`config.mk`:
```
export PLATFORM = ihp-sg13g2
export DESIGN_NAME = dark_socv
export DESIGN_NICKNAME = d
export VERILOG_FILES = /design/src/rtl/dark_socv.sv
export SDC_FILE = /design/constraint.sdc
export NUM_CORES = 1
export LEC_CHECK = 0
export BUFFER_PORTS_ARGS = -buffer_cell sg13g2_buf_2
export CORE_AREA = 24 24 100 103
export CTS_CLUSTER_DIAMETER = 120
export DETAILED_ROUTE_END_ITERATION = 16
export DIE_AREA = 0 0 124 127
export PLACE_DENSITY = 0.83
export SLEW_MARGIN = 20
export SYNTH_ARGS = -nofsm -noshare
export SYNTH_HDL_FRONTEND = slang
export SYNTH_SLANG_ARGS = --single-unit
```
`constraint.sdc`:
```
create_clock -name XCLK -period 2.4 [get_ports XCLK]
set_clock_uncertainty 0.2 [all_clocks]
set_input_delay 0.12 -clock XCLK [delete_from_list [all_inputs] [get_ports XCLK]]
set_output_delay 0.12 -clock XCLK [all_outputs]
set_load 0.05 [all_outputs]
```
`src/rtl/dark_socv.sv`:
```
`timescale 1ns/1ps
// dark_socv: SoC shell with reset conditioning, 8N1 UART TX/RX and a boot banner.
// Optional echo path is compiled in when DARKSOCV_ECHO_EN is defined.
module dark_socv #(
    parameter int BOARD_CK = 100000000,
    parameter int BAUD     = 115200,
    parameter int DIV      = BOARD_CK / BAUD
) (
    input  logic XCLK,
    input  logic XRES,
    input  logic UART_RXD,
    output logic UART_TXD
);

    localparam int CW = (DIV > 2) ? $clog2(DIV) : 2;
    localparam logic [CW-1:0] L_DIV_M1 = CW'(DIV - 1);
    // The last stop-bit clock is spent in IDLE so back-to-back frames stay contiguous.
    localparam logic [CW-1:0] L_DIV_M2 = CW'(DIV - 2);
    localparam logic [CW-1:0] L_DIV_H  = CW'(DIV / 2);

    typedef enum logic [1:0] {TX_IDLE, TX_START, TX_DATA, TX_STOP} tx_state_t;

    function automatic logic [7:0] f_banner(input logic [3:0] idx);
        case (idx)
            4'd0:    f_banner = 8'h64; // d
            4'd1:    f_banner = 8'h61; // a
            4'd2:    f_banner = 8'h72; // r
            4'd3:    f_banner = 8'h6B; // k
            4'd4:    f_banner = 8'h72; // r
            4'd5:    f_banner = 8'h69; // i
            4'd6:    f_banner = 8'h73; // s
            4'd7:    f_banner = 8'h63; // c
            4'd8:    f_banner = 8'h76; // v
            4'd9:    f_banner = 8'h0D;
            4'd10:   f_banner = 8'h0A;
            default: f_banner = 8'h00;
        endcase
    endfunction

    logic [1:0]    r_rst_sync;
    logic          w_rst_n;
    tx_state_t     r_tx_state, w_tx_state_nx;
    logic [CW-1:0] r_tx_cnt, w_tx_cnt_nx;
    logic [2:0]    r_tx_bit, w_tx_bit_nx;
    logic [7:0]    r_tx_sh, w_tx_sh_nx;
    logic          r_txd, w_txd_nx;
    logic          w_tx_accept;
    logic          w_tx_req;
    logic [7:0]    w_tx_data;
    logic [3:0]    r_ban_idx;
    logic          r_ban_done;
    logic          w_ban_sel;
    logic          w_echo_req;
    logic [7:0]    w_echo_data;

    // Reset: asserts asynchronously, releases after two XCLK rising edges.
    always_ff @(posedge XCLK or negedge XRES) begin
        if (!XRES) r_rst_sync <= 2'b00;
        else       r_rst_sync <= {r_rst_sync[0], 1'b1};
    end
    assign w_rst_n = r_rst_sync[1];

    assign w_ban_sel = !r_ban_done;
    assign w_tx_req  = w_ban_sel | w_echo_req;
    assign w_tx_data = w_ban_sel ? f_banner(r_ban_idx) : w_echo_data;
    assign UART_TXD  = r_txd;

    // Banner engine: advance through the ROM once per reset.
    always_ff @(posedge XCLK or negedge w_rst_n) begin
        if (!w_rst_n) begin
            r_ban_idx  <= 4'd0;
            r_ban_done <= 1'b0;
        end else if (w_tx_accept && w_ban_sel) begin
            if (r_ban_idx == 4'd10) r_ban_done <= 1'b1;
            else                    r_ban_idx  <= r_ban_idx + 4'd1;
        end
    end

    // TX control state register; TXD idles high and is forced high in reset.
    always_ff @(posedge XCLK or negedge w_rst_n) begin
        if (!w_rst_n) begin
            r_tx_state <= TX_IDLE;
            r_tx_cnt   <= '0;
            r_tx_bit   <= 3'd0;
            r_txd      <= 1'b1;
        end else begin
            r_tx_state <= w_tx_state_nx;
            r_tx_cnt   <= w_tx_cnt_nx;
            r_tx_bit   <= w_tx_bit_nx;
            r_txd      <= w_txd_nx;
        end
    end

    // TX shift register holds data only, no reset needed.
    always_ff @(posedge XCLK) begin
        r_tx_sh <= w_tx_sh_nx;
    end

    // TX next-state: accept in IDLE, then start, 8 data bits LSB first, stop.
    always_comb begin
        w_tx_state_nx = r_tx_state;
        w_tx_cnt_nx   = r_tx_cnt;
        w_tx_bit_nx   = r_tx_bit;
        w_tx_sh_nx    = r_tx_sh;
        w_txd_nx      = r_txd;
        w_tx_accept   = 1'b0;
        case (r_tx_state)
            TX_IDLE: begin
                w_txd_nx = 1'b1;
                if (w_tx_req) begin
                    w_tx_accept   = 1'b1;
                    w_tx_sh_nx    = w_tx_data;
                    w_tx_cnt_nx   = '0;
                    w_tx_state_nx = TX_START;
                    w_txd_nx      = 1'b0;
                end
            end
            TX_START: begin
                if (r_tx_cnt == L_DIV_M1) begin
                    w_tx_cnt_nx   = '0;
                    w_tx_bit_nx   = 3'd0;
                    w_txd_nx      = r_tx_sh[0];
                    w_tx_sh_nx    = {1'b1, r_tx_sh[7:1]};
                    w_tx_state_nx = TX_DATA;
                end else begin
                    w_tx_cnt_nx = r_tx_cnt + 1'b1;
                end
            end
            TX_DATA: begin
                if (r_tx_cnt == L_DIV_M1) begin
                    w_tx_cnt_nx = '0;
                    if (r_tx_bit == 3'd7) begin
                        w_txd_nx      = 1'b1;
                        w_tx_state_nx = TX_STOP;
                    end else begin
                        w_tx_bit_nx = r_tx_bit + 3'd1;
                        w_txd_nx    = r_tx_sh[0];
                        w_tx_sh_nx  = {1'b1, r_tx_sh[7:1]};
                    end
                end else begin
                    w_tx_cnt_nx = r_tx_cnt + 1'b1;
                end
            end
            TX_STOP: begin
                if (r_tx_cnt == L_DIV_M2) begin
                    w_tx_cnt_nx   = '0;
                    w_tx_state_nx = TX_IDLE;
                end else begin
                    w_tx_cnt_nx = r_tx_cnt + 1'b1;
                end
            end
            default: w_tx_state_nx = TX_IDLE;
        endcase
    end

`ifdef DARKSOCV_ECHO_EN
    typedef enum logic [2:0] {RX_IDLE, RX_START, RX_DATA, RX_STOP, RX_WAIT} rx_state_t;

    logic          r_rx_s1, r_rx_s2, r_rx_d;
    rx_state_t     r_rx_state, w_rx_state_nx;
    logic [CW-1:0] r_rx_cnt, w_rx_cnt_nx;
    logic [2:0]    r_rx_bit, w_rx_bit_nx;
    logic [7:0]    r_rx_sh, w_rx_sh_nx;
    logic          r_rx_vld, w_rx_vld_nx;
    logic          r_hold_full;
    logic [7:0]    r_hold_data;
    logic          w_echo_take;
    logic          w_hold_load;

    // RX synchroniser, edge-detect history and control state.
    always_ff @(posedge XCLK or negedge w_rst_n) begin
        if (!w_rst_n) begin
            r_rx_s1    <= 1'b1;
            r_rx_s2    <= 1'b1;
            r_rx_d     <= 1'b1;
            r_rx_state <= RX_IDLE;
            r_rx_cnt   <= '0;
            r_rx_bit   <= 3'd0;
            r_rx_vld   <= 1'b0;
        end else begin
            r_rx_s1    <= UART_RXD;
            r_rx_s2    <= r_rx_s1;
            r_rx_d     <= r_rx_s2;
            r_rx_state <= w_rx_state_nx;
            r_rx_cnt   <= w_rx_cnt_nx;
            r_rx_bit   <= w_rx_bit_nx;
            r_rx_vld   <= w_rx_vld_nx;
        end
    end

    // RX shift register and echo byte are pure data.
    always_ff @(posedge XCLK) begin
        r_rx_sh <= w_rx_sh_nx;
        if (w_hold_load) r_hold_data <= r_rx_sh;
    end

    // RX next-state: mid-bit check of start, sample each DIV, stop decides validity.
    always_comb begin
        w_rx_state_nx = r_rx_state;
        w_rx_cnt_nx   = r_rx_cnt;
        w_rx_bit_nx   = r_rx_bit;
        w_rx_sh_nx    = r_rx_sh;
        w_rx_vld_nx   = 1'b0;
        case (r_rx_state)
            RX_IDLE: begin
                if (r_rx_d && !r_rx_s2) begin
                    w_rx_cnt_nx   = '0;
                    w_rx_state_nx = RX_START;
                end
            end
            RX_START: begin
                if (r_rx_cnt == L_DIV_H) begin
                    w_rx_cnt_nx   = '0;
                    w_rx_bit_nx   = 3'd0;
                    w_rx_state_nx = r_rx_s2 ? RX_IDLE : RX_DATA;
                end else begin
                    w_rx_cnt_nx = r_rx_cnt + 1'b1;
                end
            end
            RX_DATA: begin
                if (r_rx_cnt == L_DIV_M1) begin
                    w_rx_cnt_nx = '0;
                    w_rx_sh_nx  = {r_rx_s2, r_rx_sh[7:1]};
                    if (r_rx_bit == 3'd7) w_rx_state_nx = RX_STOP;
                    else                  w_rx_bit_nx   = r_rx_bit + 3'd1;
                end else begin
                    w_rx_cnt_nx = r_rx_cnt + 1'b1;
                end
            end
            RX_STOP: begin
                if (r_rx_cnt == L_DIV_M1) begin
                    w_rx_cnt_nx = '0;
                    if (r_rx_s2) begin
                        w_rx_vld_nx   = 1'b1;
                        w_rx_state_nx = RX_IDLE;
                    end else begin
                        w_rx_state_nx = RX_WAIT;
                    end
                end else begin
                    w_rx_cnt_nx = r_rx_cnt + 1'b1;
                end
            end
            RX_WAIT: begin
                if (r_rx_s2) w_rx_state_nx = RX_IDLE;
            end
            default: w_rx_state_nx = RX_IDLE;
        endcase
    end

    // A full holding register only accepts a new byte in the cycle it is being sent.
    assign w_echo_take = w_tx_accept & !w_ban_sel;
    assign w_hold_load = r_rx_vld & (!r_hold_full | w_echo_take);

    // Echo holding register occupancy.
    always_ff @(posedge XCLK or negedge w_rst_n) begin
        if (!w_rst_n)         r_hold_full <= 1'b0;
        else if (w_hold_load) r_hold_full <= 1'b1;
        else if (w_echo_take) r_hold_full <= 1'b0;
    end

    assign w_echo_req  = r_hold_full;
    assign w_echo_data = r_hold_data;
`else
    logic w_unused_rxd;
    assign w_unused_rxd = UART_RXD;
    assign w_echo_req   = 1'b0;
    assign w_echo_data  = 8'h00;
`endif

endmodule

```
# Yosys cells after proc, flatten, opt, wreduce, memory -nomap -nowiden
# Memories as Yosys holds them, arrays and structs flattened.
# Cells that the tools add are included.
# word_totals
n_memories	1
wordCells	64
romBits	112
out_inout_bits	1
reg_bits	31
inputBits	3
# mem_list
name	words	width	rd	rd_clocked_by_memory_dff	write_ports	line_no	source
(name not given)	16	7	1	0	0	24	case (idx)
# op_classes
eq_ne	13
muxes	26
bitwise	1
add_sub_neg	3
reduce_logical	12
# op_table
op	count
two-way mux 8 bit	4
two-way mux 10 bit	3
case mux 10 bit (3 select lines)	1
case mux 8 bit (3 select lines)	1
== test 10 bit (second input constant)	2
!= test 2 bit (second input constant)	6
adder 10 x 1 -> 10 bit (second input constant)	1
two-way mux 2 bit	5
AND reduction 5 bit	2
two-way mux 3 bit	3
case mux 2 bit (4 select lines)	1
two-way mux 1 bit	6
case mux 3 bit (2 select lines)	1
adder 4 x 1 -> 4 bit (second input constant)	1
== test 2 bit (second input constant)	2
== test 4 bit (second input constant)	1
AND reduction 2 bit	2
AND reduction 4 bit	1
adder 3 x 1 -> 3 bit (second input constant)	1
== test 3 bit (second input constant)	1
case mux 1 bit (3 select lines)	1
AND reduction 3 bit	1
nonzero test 3 bit	1
== test 2 x 1 -> 1 bit (second input constant)	1
other kinds (6)	6

# Longest topological paths before layout
# Gate-level depths: netlist (run 1).
# logic_depth
ltp_word	4
ltp_mapped	7
ltp_nobuf	5

# Least setup slack after synthesis (run 1)
# Ideal clock, no wire load.
# synth_timing
path_type	reg-to-reg
start	reg r_tx_cnt[0]
end	reg r_tx_cnt[9]
path_stages_with_launch	7
path_buffers	1
t_arrival_ns	1.005
t_required_ns	2.076
path_slack_ns	1.071
synth_period_minus_slack_ns	1.329
setup_time_ns	0.124
path_cell_list	dfrbpq_1 and2_1 buf_2 nand4_1 nor4_1 xnor2_1 nor2_1
# synth_between
elab_chain_len	3
word_cells_on_any_way	6
classes_between	add/sub: 1; eq/ne: 2; mux: 3
# synth_lines
item	line_no	source
start: declaration	43	logic [CW-1:0] r_tx_cnt, w_tx_cnt_nx;
start signal: assignment	88	r_tx_cnt <= w_tx_cnt_nx;
adder 10 x 1 -> 10 bit, or another cell as far along	126, 141, 149	
two-way mux 10 bit, on equally long branches	119, 130, 145	
case mux 10 bit (3 select lines) *	107	case (r_tx_state)
# Every way passes the cells marked *; elsewhere a longest branch is shown, timed or not.
# A chain may end at the register's enable or synchronous reset.

# Final worst setup path (run 1)
# layout_timing
start	reg r_tx_cnt[5]
end	reg r_tx_sh[6]
# layout_between
elab_chain_len	3
word_cells_on_any_way	4
classes_between	eq/ne: 3; reduce/logical: 1
# layout_lines
item	line_no	source
== test 10 bit *	119, 130	
!= test 2 bit (no source line)	--	
AND reduction 5 bit (no source line) *	--	
end signal: assignment	96	r_tx_sh <= w_tx_sh_nx;
end: declaration	45	logic [7:0] r_tx_sh, w_tx_sh_nx;
# Marked as above.

==> results of run 1 <==
## Yosys cell counts (2+ instances only)
master and n:
mux2_1 7, inv_1 16, a21o_1 6, xnor2_1 8
a221oi_1 5, nand2b_1 3, buf_1 8, and2_1 2
nand2_1 18, a21oi_1 17, nand3_1 5, nor4_1 5
nand4_1 4, dfrbpq_1 31, nor2_1 20, nor3_1 6
nor2_2 2, nor2b_2 2, a22oi_1 8, o21ai_1 17
## report_power, final
| group | switching [uW] | internal, uW |
|---|---|---|
| clock network | 114 | 138 |
| logic | 4.68 | 1.76 |
| registers | 1.83 | 675 |
## routing by layer
metal / vias up / global-route usage (%) / routed length [um]
Metal5: - / 0 / 0
Metal4: 0 / 0.180 / 173
Metal3: 36 / 6.14 / 1830
Metal2: 601 / 11.7 / 2410
Metal1: 750 / - / -
## cells by family (layout without fill, tap and decap cells)
family | Yosys count | in the layout | share of synthesized area [%]
multiplexers | 7 | 7 | 4.07
buffers and inverters | 25 | 39 | 4.95
AO/OA/AOI/OAI | 54 | 54 | 17.9
XOR/XNOR | 9 | 9 | 4.19
AND/OR/NAND/NOR | 72 | 72 | 20.0
flip-flops | 31 | 31 | 48.7
other | 1 | 9 | 0.233
## flip-flops by register name, indices dropped and copies added (netlist names)
| signal | count |
|---|---|
| r_ban_idx | 4 |
| r_tx_bit | 3 |
| r_rst_sync | 2 |
| r_tx_cnt | 10 |
| r_tx_sh | 8 |
| UART_TXD | 1 |
| r_ban_done | 1 |
| r_tx_state | 2 |
## critical path, stage by stage (launching register included)
cell and delay, ns:
dfrbpq_1 0.21, and2_2 0.13, nand4_1 0.27, nor2_2 0.23
a21oi_2 0.21, mux2_1 0.18
## area by class of cell
class | instances | area, um2
Timing Repair Buffer | 13 | 107
Clock inverter | 1 | 5.44
Clock buffer | 9 | 131
Sequential cell | 31 | 1520
Tie cell | 9 | 65.3
Inverter | 16 | 87.1
Fill cell | 307 | 2380
Multi-Input combinational cell | 142 | 1440
## through the flow
step                      std cells  power [uW]  util (%)
after floorplan                 207         686         -
after global routing            221         965      58.5
after CTS                       221         943      58.5
after detailed placement        210         689      55.8
after global placement          210         688      55.8
final                           221         935      58.5
## worst max path at each step
| stage | from | end | slack, ns |
|---|---|---|---|
| floorplan | r_tx_cnt[0]$_DFFE_PN0P_ | r_tx_cnt[9]$_DFFE_PN0P_ | 1.07 |
| global placement | r_tx_cnt[5]$_DFFE_PN0P_ | r_tx_sh[3]$_DFFE_PP_ | 0.87 |
| detailed placement | r_tx_cnt[5]$_DFFE_PN0P_ | r_tx_sh[3]$_DFFE_PP_ | 0.87 |
| CTS | r_tx_cnt[5]$_DFFE_PN0P_ | r_tx_sh[3]$_DFFE_PP_ | 0.85 |
| global route | r_tx_cnt[2]$_DFFE_PN0P_ | r_tx_sh[6]$_DFFE_PP_ | 0.70 |
| finish | r_tx_cnt[5]$_DFFE_PN0P_ | r_tx_sh[6]$_DFFE_PP_ | 0.85 |
## timing repair
action / 4_1_cts / 5_1_grt
hold buffers: 1 / 0
setup buffers: 0 / 0
endpoints found under the hold margin: 2 / 0
==> reports/summary.txt, run 1 <==
Worst hold path stage count - 0
Worst skew pair latency - 0.22 ns
Mapped Area - 3120 um2
# setup viols final - 0
Seq/Total Area, Yosys - 48.7%
Flop2flop setup slack - 0.85 ns
Period utilization - 64.7%
Crit path max fanout - 7
Reg2reg end - r_tx_sh[6]$_DFFE_PP_
Setup WS pre-CTS - 0.872 ns
Status - completed
Crit path capture type - flop
Die W - 124 um
IR drop worst, VDD - 0.00261 V
Diodes inserted - 0
Share of post-route cells with drive strength above 1 - 7.69%
HPWL Detailed - 3.21 mm
I/O Buffers - 2
Area Growth Syn to Fin - 7.50%
Worst hold slack - 0.00140 ns
Post_cts resized - 0
Arrival time worst endpoint - 1.45 ns
Overflow after GRT - 0
Leakage - 0.164 uW
Fmax achieved - 644 MHz
Final #Nets - 225
Critical path type - reg2reg
Worst Setup Start Kind - flop
Post-synth cell types - 29
WP data required - 2.30 ns
Tot GR Track Use - 4.31%
Residual DRC - 0
Routability cong. - 0.453
Most frequent cells in the layout - 31 x dfrbpq_1, 20 x nor2_1, 18 x nand2_1
Worst Tran Pin Value - 0.331 ns
Synth top area cells - dfrbpq_1 49%, a21oi_1 4.9%, o21ai_1 4.9%
Slew HR - 86.8%
Initial Util - 54.4%
Tap Cells - 0
Hold crit path type - reg2reg
RSZ-0062 raised after global routing - false
Final ANT Viol Nets - 0
Post-DP Area - 3200 um2
Root buf cell - buf_4
MaxCap Viol Count - 0
Sum Neg Setup Slack - 0 ns
First-pass GRT wire length - 7.66 mm
Tmin final - 1.55 ns
WL final - 4.41 mm
Reg clk slew, reported paths - 0.04 ns
Total CTS buffers - 9
Cell area after layout - 3350 um2
Hold path start - r_rst_sync[0]$_DFF_PN0_
Vias in the first global route - 1,401
Power Dens Cells - 279 nW/um2
Synthesized area per cell - 15.7 um2
Leading area contributor after synthesis - dfrbpq_1
Most used DFF post-synth - dfrbpq_1
Die area - 15,700 um2
Share of the synthesized area in the top cell type - 48.7%
Vias per cell - 6.28
Core area - 5730 um2
H-tree Lvls - 3
Via Count - 1,387
CTS tree - built
Synthesized instance count - 199
Final Slew Violations - 0
Max-fanout violation count - 0
Commonest non-fill, non-tap cell in the layout - dfrbpq_1
Routed WL per cell - 20.0 um
Max clock buf depth - 2
I/O Pins - 4
Core Rows - 20
Chip height - 127 um
Final Hold Fails - 0
Number of synthesis warnings - 1
R2R cell count - 5
Initial antenna violation count - 0
Pin count of the biggest net entering global routing - 9
Worst-case setup margin in the final layout - 0.848 ns
Synthesized flop and latch total - 31
1st-iter DRT viols - 113
TritonCTS Sinks - 31
FF-to-FF Start - r_tx_cnt[5]$_DFFE_PN0P_
Worst Hold End - r_rst_sync[1]$_DFF_PN0_
First drt pass iteration count - 4
No activity file was read; power rests on OpenSTA's default activity.
==> run 2, diff against run 1 <==
--- a/config.mk
+++ b/config.mk
@@ -5,11 +5,12 @@
 export SDC_FILE = /design/constraint.sdc
 export NUM_CORES = 1
 export LEC_CHECK = 0
+export ABC_AREA = 1
 export BUFFER_PORTS_ARGS = -buffer_cell sg13g2_buf_2
-export CORE_AREA = 24 24 100 103
+export CORE_AREA = 24 24 99 102
 export CTS_CLUSTER_DIAMETER = 120
 export DETAILED_ROUTE_END_ITERATION = 16
-export DIE_AREA = 0 0 124 127
+export DIE_AREA = 0 0 123 126
 export PLACE_DENSITY = 0.83
 export SLEW_MARGIN = 20
 export SYNTH_ARGS = -nofsm -noshare
==> constraint.sdc (replaced) <==
create_clock -name XCLK -period 1.6 [get_ports XCLK]
set_clock_uncertainty 0.2 [all_clocks]
set_input_delay 0.08 -clock XCLK [delete_from_list [all_inputs] [get_ports XCLK]]
set_output_delay 0.08 -clock XCLK [all_outputs]
set_load 0.05 [all_outputs]
==> reports/summary.txt, run 2 <==
Post-synth cell types - 25 (-14%)
Final ANT Viol Nets - 0 (unchanged)
Tap Cells - 0 (unchanged)
Metal4 GRT Util - 0.181% (+0.00038 points)
WP data required - 1.50 ns (-0.80 ns)
# setup viols final - 0 (unchanged)
Crit path capture type - flop
Share of the synthesized area in the top cell type - 49.9% (+1.2 points)
Most frequent cell after synthesis - nand2_1
HPWL Detailed - 2.86 mm (-11%)
Worst Tran Pin Value - 0.230 ns (-0.101 ns)
Routed WL per cell - 16.4 um (-18%)
MaxCap Viol Count - 0 (unchanged)
GR Metal2 Demand/Resource - 9.36% (-2.4 points)
Hold crit path type - reg2reg
I/O Pins - 4 (unchanged)
Mapped Area - 3040 um2 (-2.5%)
Post-synth top cells - 41 x nand2_1, 31 x dfrbpq_1, 24 x inv_1, 24 x nor2_1, 15 x a21oi_1
Synthesized flop and latch total - 31 (unchanged)
Die area - 15,500 um2 (-1.6%)
Synth top area cells - dfrbpq_1 50%, nand2_1 9.8%, nor2_1 5.7%
Initial antenna violation count - 0 (unchanged)
Fillers - 274 (-11%)
Reg clk slew, reported paths - 0.04 ns (about the same)
Tmin final - 1.29 ns (-0.261 ns)
First drt pass iteration count - 4 (unchanged)
Total CTS buffers - 9 (unchanged)
Seq/Total Area, Yosys - 49.9% (+1.2 points)
Max clock buf depth - 2 (unchanged)
Pin count of the biggest net entering global routing - 9 (unchanged)
RSZ-0062 raised after global routing - false
Final #Nets - 239 (+6.2%)
1st-iter DRT viols - 48 (-58%)
Final Hold Fails - 0 (unchanged)
Synthesized instance count - 210 (+5.5%)
H-tree Lvls - 3 (unchanged)
Worst Setup Start Kind - flop
Die W - 123 um (-0.81%)
Final core occ - 61.4% (+2.9 points)
Slew HR - 90.8% (+4.0 points)
IR drop worst, VDD - 0.00213 V (-19%)
Area Growth Syn to Fin - 8.53%
Status - completed
FF-to-FF Start - r_tx_cnt[8]$_DFFE_PN0P_
Residual DRC - 0 (unchanged)
Biggest regs - r_tx_cnt (10), r_tx_sh (8), r_ban_idx (4)
Vias per cell - 5.45 (-13%)
Max-fanout violation count - 0 (unchanged)
Initial Util - 56.5% (+2.1 points)
Largest register FFs - 10 (unchanged)
Hold path start - r_tx_bit[1]$_DFFE_PN0P_
Most used DFF post-synth - dfrbpq_1
Final Slew Violations - 0 (unchanged)
Sum Neg Setup Slack - 0 ns (unchanged)
Arrival time worst endpoint - 1.19 ns (-0.26 ns)
Number of synthesis warnings - 1 (unchanged)
Power Dens Cells - 427 nW/um2 (+53%)
I/O Buffers - 2 (unchanged)
Synthesized area per cell - 14.5 um2 (-7.6%)
First-pass GRT wire length - 6.65 mm (-13%)
GR peak layer - Metal2
Overflow after GRT - 0 (unchanged)
Vias in the first global route - 1,247 (-11%)
Worst Hold End - r_tx_bit[1]$_DFFE_PN0P_
Via Count - 1,280 (-7.7%)
R2R cell count - 8 (+3)
Post_cts resized - 0 (unchanged)
Reg2reg end - r_tx_sh[6]$_DFFE_PP_
Root buf cell - buf_4
Diodes inserted - 0 (unchanged)
Worst skew pair latency - 0.22 ns (about the same)
Critical path type - reg2reg
Commonest non-fill, non-tap cell in the layout - nand2_1
WL final - 3.86 mm (-13%)
Core area - 5380 um2 (-6.2%)
CTS tree - built
Most frequent cells in the layout - 41 x nand2_1, 31 x dfrbpq_1, 25 x inv_1, 24 x nor2_1, 15 x a21oi_1
Leading area contributor after synthesis - dfrbpq_1
Crit path max fanout - 8 (+1)
Chip height - 126 um (-0.79%)
Routability cong. - 0.457 (+0.82%)
Period utilization - 80.7% (+16 points)
Leakage - 0.148 uW (-9.6%)
Flop2flop setup slack - 0.31 ns (-0.54 ns)
Tot GR Track Use - 3.82% (-0.49 points)
Worst hold path stage count - 2 (+2)
Metal3 Usage GRT - 6.18% (+0.040 points)
TritonCTS Sinks - 31 (unchanged)
Share of post-route cells with drive strength above 1 - 16.2% (+8.5 points)
Most flops, register - r_tx_cnt
Core Rows - 19 (-5.0%)
Fmax achieved - 774 MHz (+20%)
## run 2: cell count changes in the layout (fill, tap and decap cells not counted), sizes merged, moves of 4 or more
cell,before,now
a21o,6,1
xnor2,8,3
nor2,22,30
inv,17,33
buf,21,15
nand3,5,11
mux2,7,1
nand4,4,0
nor4,5,0
nand2,18,51
a221oi,5,0
## run 2: what timing repair did
item,CTS,global route
setup buffers,0,0
setup endpoints to repair,0,0
hold endpoints to repair,3,0
hold buffers,2,0
## run 2: metrics by stage
step	cells	hold WS [ns]	worst slack [ns]	area [um2]	power, uW
global placement	223	-0.0141	0.303	3130	1030
CTS	235	0.0861	0.295	3300	1420
global route	235	0.0992	0.192	3300	1460
finish	235	0.0809	0.309	3300	1410
floorplan	218	-0.0230	0.480	3100	1030
detailed placement	223	-0.0158	0.312	3130	1030
## run 2: logic make-up (layout without fill, tap and decap cells)
logic type,after synthesis,in the layout,synth area share [%]
AOI/OAI and AO/OA,36,36,11.3
other,1,9,0.239
DFF,31,31,49.9
buffers and inverters,33,50,7.40
and+or+nand+nor,104,104,28.6
muxes,1,1,0.597
xor gates and xnor gates,4,4,1.91
## run 2: worst max path at each step
stage                              end  depth (start not counted)                       from  slack, ns
2_1_floorplan     r_tx_sh[0]$_DFFE_PP_                          9    r_tx_cnt[3]$_DFFE_PN0P_       0.48
3_3_place_gp   r_tx_cnt[5]$_DFFE_PN0P_                          7  r_tx_state[0]$_DFFE_PN0P_       0.30
3_5_place_dp      r_tx_sh[2]$_DFFE_PP_                          8    r_tx_cnt[8]$_DFFE_PN0P_       0.31
4_1_cts           r_tx_sh[2]$_DFFE_PP_                          8    r_tx_cnt[8]$_DFFE_PN0P_       0.30
5_1_grt        r_tx_cnt[6]$_DFFE_PN0P_                          7  r_tx_state[0]$_DFFE_PN0P_       0.19
6_report          r_tx_sh[6]$_DFFE_PP_                          8    r_tx_cnt[8]$_DFFE_PN0P_       0.31
## run 2: worst max-delay path, stage by stage, from the launching register on
cell and delay, ns:
dfrbpq_1 0.23, nand2_2 0.07, nor2_2 0.06, nand3_1 0.18, nand2_2 0.08, nand2_2 0.07, nor2b_2 0.14, nand2_1 0.09
nand2_1 0.04
## run 2: final cells by class
cell class	instances	area [um2]	share of cell area (%)
Clock inverter	1	5.44	0.165
Timing Repair Buffer	8	79.8	2.42
Tie cell	9	65.3	1.98
Multi-Input combinational cell	145	1290	39.1
Sequential cell	31	1520	46.0
Clock buffer	9	131	3.96
Inverter	32	210	6.38
## run 2: where the power goes
group / internal, uW / switching, uW
Combinational: 3.95 / 7.84
Sequential: 1010 / 1.96
Clock: 207 / 178
Total: 1220 / 188
## run 2: layer usage
layer | routed length, um | vias to the layer above | part of all wire [%]
Metal1 | - | 735 | -
Metal2 | 2010 | 523 | 52
Metal3 | 1720 | 22 | 45
Metal4 | 125 | 0 | 3.2
Metal5 | 0 | - | 0
==> run 3, diff against run 2 <==
==> constraint.sdc (replaced) <==
create_clock -name XCLK -period 1.3 [get_ports XCLK]
set_clock_uncertainty 0.2 [all_clocks]
set_input_delay 0.065 -clock XCLK [delete_from_list [all_inputs] [get_ports XCLK]]
set_output_delay 0.065 -clock XCLK [all_outputs]
set_load 0.05 [all_outputs]
==> reports/summary.txt, run 3 (same netlist as run 2, synthesis figures left out) <==
TritonCTS Sinks - 31 (unchanged)
Routed WL per cell - 17.5 um (+6.6%)
Tmin final - 1.25 ns (-0.0413 ns)
Leakage - 0.137 uW (-7.7%)
Worst hold slack - 0.0838 ns (+0.00297 ns)
Worst skew pair latency - 0.22 ns (about the same)
Max clock buf depth - 2 (unchanged)
Overflow after GRT - 0 (unchanged)
I/O Pins - 4 (unchanged)
Largest register FFs - 10 (unchanged)
First-pass GRT wire length - 7.21 mm (+8.3%)
Initial antenna violation count - 0 (unchanged)
Reg clk slew, reported paths - 0.04 ns (about the same)
Crit path max fanout - 5 (-3)
Fmax achieved - 800 MHz (+3.3%)
HPWL Detailed - 3.08 mm (+7.5%)
Chip height - 126 um (unchanged)
Crit path capture type - flop
RSZ-0062 raised after global routing - true
WP data required - 1.20 ns (-0.30 ns)
Metal4 GRT Util - 0% (-0.18 points)
Final Hold Fails - 0 (unchanged)
Final Slew Violations - 0 (unchanged)
CTS tree - built
Area Growth Syn to Fin - 14.0%
CP Cell Sequence - nor2_2 > inv_2 > nor2_2 > buf_1 > buf_1 > o21ai_1 > o21ai_1 > nor2_1
FF-to-FF Start - r_tx_state[0]$_DFFE_PN0P_
Worst hold path stage count - 2 (unchanged)
Hold crit path type - reg2reg
Critical path type - reg2reg
# setup viols final - 0 (unchanged)
Worst Setup Start Kind - flop
Hold path start - r_tx_bit[1]$_DFFE_PN0P_
Crit path max-delay cell type - dfrbpq_1
MaxCap Viol Count - 0 (unchanged)
Diodes inserted - 0 (unchanged)
First drt pass iteration count - 4 (unchanged)
WL final - 4.41 mm (+14%)
Share of post-route cells with drive strength above 1 - 20.6% (+4.5 points)
Metal3 Usage GRT - 6.90% (+0.72 points)
R2R cell count - 8 (unchanged)
GR Metal2 Demand/Resource - 9.99% (+0.63 points)
Root buf cell - buf_4
Power Dens Cells - 503 nW/um2 (+18%)
Most frequent cells in the layout - 39 x nand2_1, 25 x inv_1, 24 x nor2_1, 23 x dfrbpq_1, 17 x buf_1
Vias in the first global route - 1,363 (+9.3%)
H-tree Lvls - 3 (unchanged)
Tot GR Track Use - 4.13% (+0.30 points)
Worst-case setup margin in the final layout - 0.0498 ns (-0.259 ns)
Arrival time worst endpoint - 1.15 ns (-0.04 ns)
Final #Nets - 256 (+7.1%)
Tap Cells - 0 (unchanged)
Core area - 5380 um2 (unchanged)
I/O Buffers - 2 (unchanged)
Final ANT Viol Nets - 0 (unchanged)
Worst Hold End - r_tx_bit[1]$_DFFE_PN0P_
GR peak layer - Metal2
Period utilization - 96.2% (+15 points)
Pin count of the biggest net entering global routing - 9 (unchanged)
Vias per cell - 5.57 (+2.2%)
Core Rows - 19 (unchanged)
1st-iter DRT viols - 85 (+77%)
Routability cong. - 0.458 (+0.24%)
Biggest regs - r_tx_cnt (10), r_tx_sh (8), r_ban_idx (4)
Die W - 123 um (unchanged)
Max-fanout violation count - 0 (unchanged)
Via Count - 1,403 (+9.6%)
Commonest non-fill, non-tap cell in the layout - nand2_1
Slew HR - 93.3% (+2.4 points)
Delay of the slowest cell on the worst path - 0.23 ns (about the same)
Worst Tran Pin Value - 0.169 ns (-0.0611 ns)
Die area - 15,500 um2 (unchanged)
Flop2flop setup slack - 0.05 ns (-0.26 ns)
Most flops, register - r_tx_cnt
Total CTS buffers - 9 (unchanged)
Status - completed
Initial Util - 56.5% (unchanged)
Setup WS pre-CTS - 0.0335 ns (-0.278 ns)
Final core occ - 64.5% (+3.1 points)
Reg2reg end - r_tx_cnt[1]$_DFFE_PN0P_
IR drop worst, VDD - 0.00328 V (+54%)
Residual DRC - 0 (unchanged)
==> run 3: cell types whose count changed in the layout (fill, tap and decap cells not counted), moves of 2 or more <==
| cell | previous run | this run |
|---|---|---|
| dfrbpq_2 | 0 | 8 |
| nand2_1 | 41 | 39 |
| buf_1 | 4 | 17 |
| nand2_2 | 10 | 12 |
| dfrbpq_1 | 31 | 23 |
| buf_2 | 2 | 5 |
==> run 3: timing repair <==
| item | in CTS | in global routing |
|---|---|---|
| endpoints found under the setup margin | 0 | 13 |
| setup buffers | 0 | 8 |
| hold endpoints to repair | 3 | 0 |
| resized for setup | 0 | 11 |
| hold buffers | 2 | 0 |
==> run 3: how the worst max path moves through the flow <==
stage                              startpoint                      end  slack (ns)  cells past startpoint
finish              r_tx_state[0]$_DFFE_PN0P_  r_tx_cnt[1]$_DFFE_PN0P_        0.05                      8
global route          r_tx_cnt[4]$_DFFE_PN0P_  r_tx_bit[1]$_DFFE_PN0P_       -0.02                      9
CTS                   r_tx_cnt[5]$_DFFE_PN0P_     r_tx_sh[2]$_DFFE_PP_        0.02                      8
detailed placement    r_tx_cnt[5]$_DFFE_PN0P_     r_tx_sh[2]$_DFFE_PP_        0.03                      8
global placement      r_tx_cnt[5]$_DFFE_PN0P_     r_tx_sh[4]$_DFFE_PP_        0.06                      8
floorplan             r_tx_cnt[3]$_DFFE_PN0P_     r_tx_sh[0]$_DFFE_PP_        0.18                      9
==> run 3: area by class of cell <==
class,instances,area [um2]
Clock inverter,1,5.44
Inverter,32,210
Clock buffer,9,131
Fill cell,281,1910
Tie cell,9,65.3
Timing Repair Buffer,25,225
Multi-Input combinational cell,145,1300
Sequential cell,31,1530
==> run 3: metal layers <==
layer   routed length [um]  vias to the layer above
Metal5                   0                        -
Metal4                  85                        0
Metal3                1880                       28
Metal2                2450                      608
Metal1                   -                      767
==> run 3: power breakdown <==
group          internal, uW  switching, uW
logic                  5.51           9.79
clock network           255            220
registers              1250           2.42
==> run 3: critical path, delay by kind of cell, from the launching register on <==
family,cells,cell delay (ns)
buffers and inverters,3,0.26
AND/OR/NAND/NOR,3,0.33
AO/OA/AOI/OAI,2,0.11
flip-flops,1,0.23
==> run 3: stage by stage <==
step / instance area (um2) / TNS [ns] / total power [uW] / cells
final: 3470 / 0 / 1740 / 252
after global routing: 3470 / -0.0574 / 1800 / 252
after CTS: 3370 / 0 / 1750 / 244
after detailed placement: 3200 / 0 / 1270 / 232
after global placement: 3200 / 0 / 1270 / 232
after floorplan: 3100 / 0 / 1270 / 218
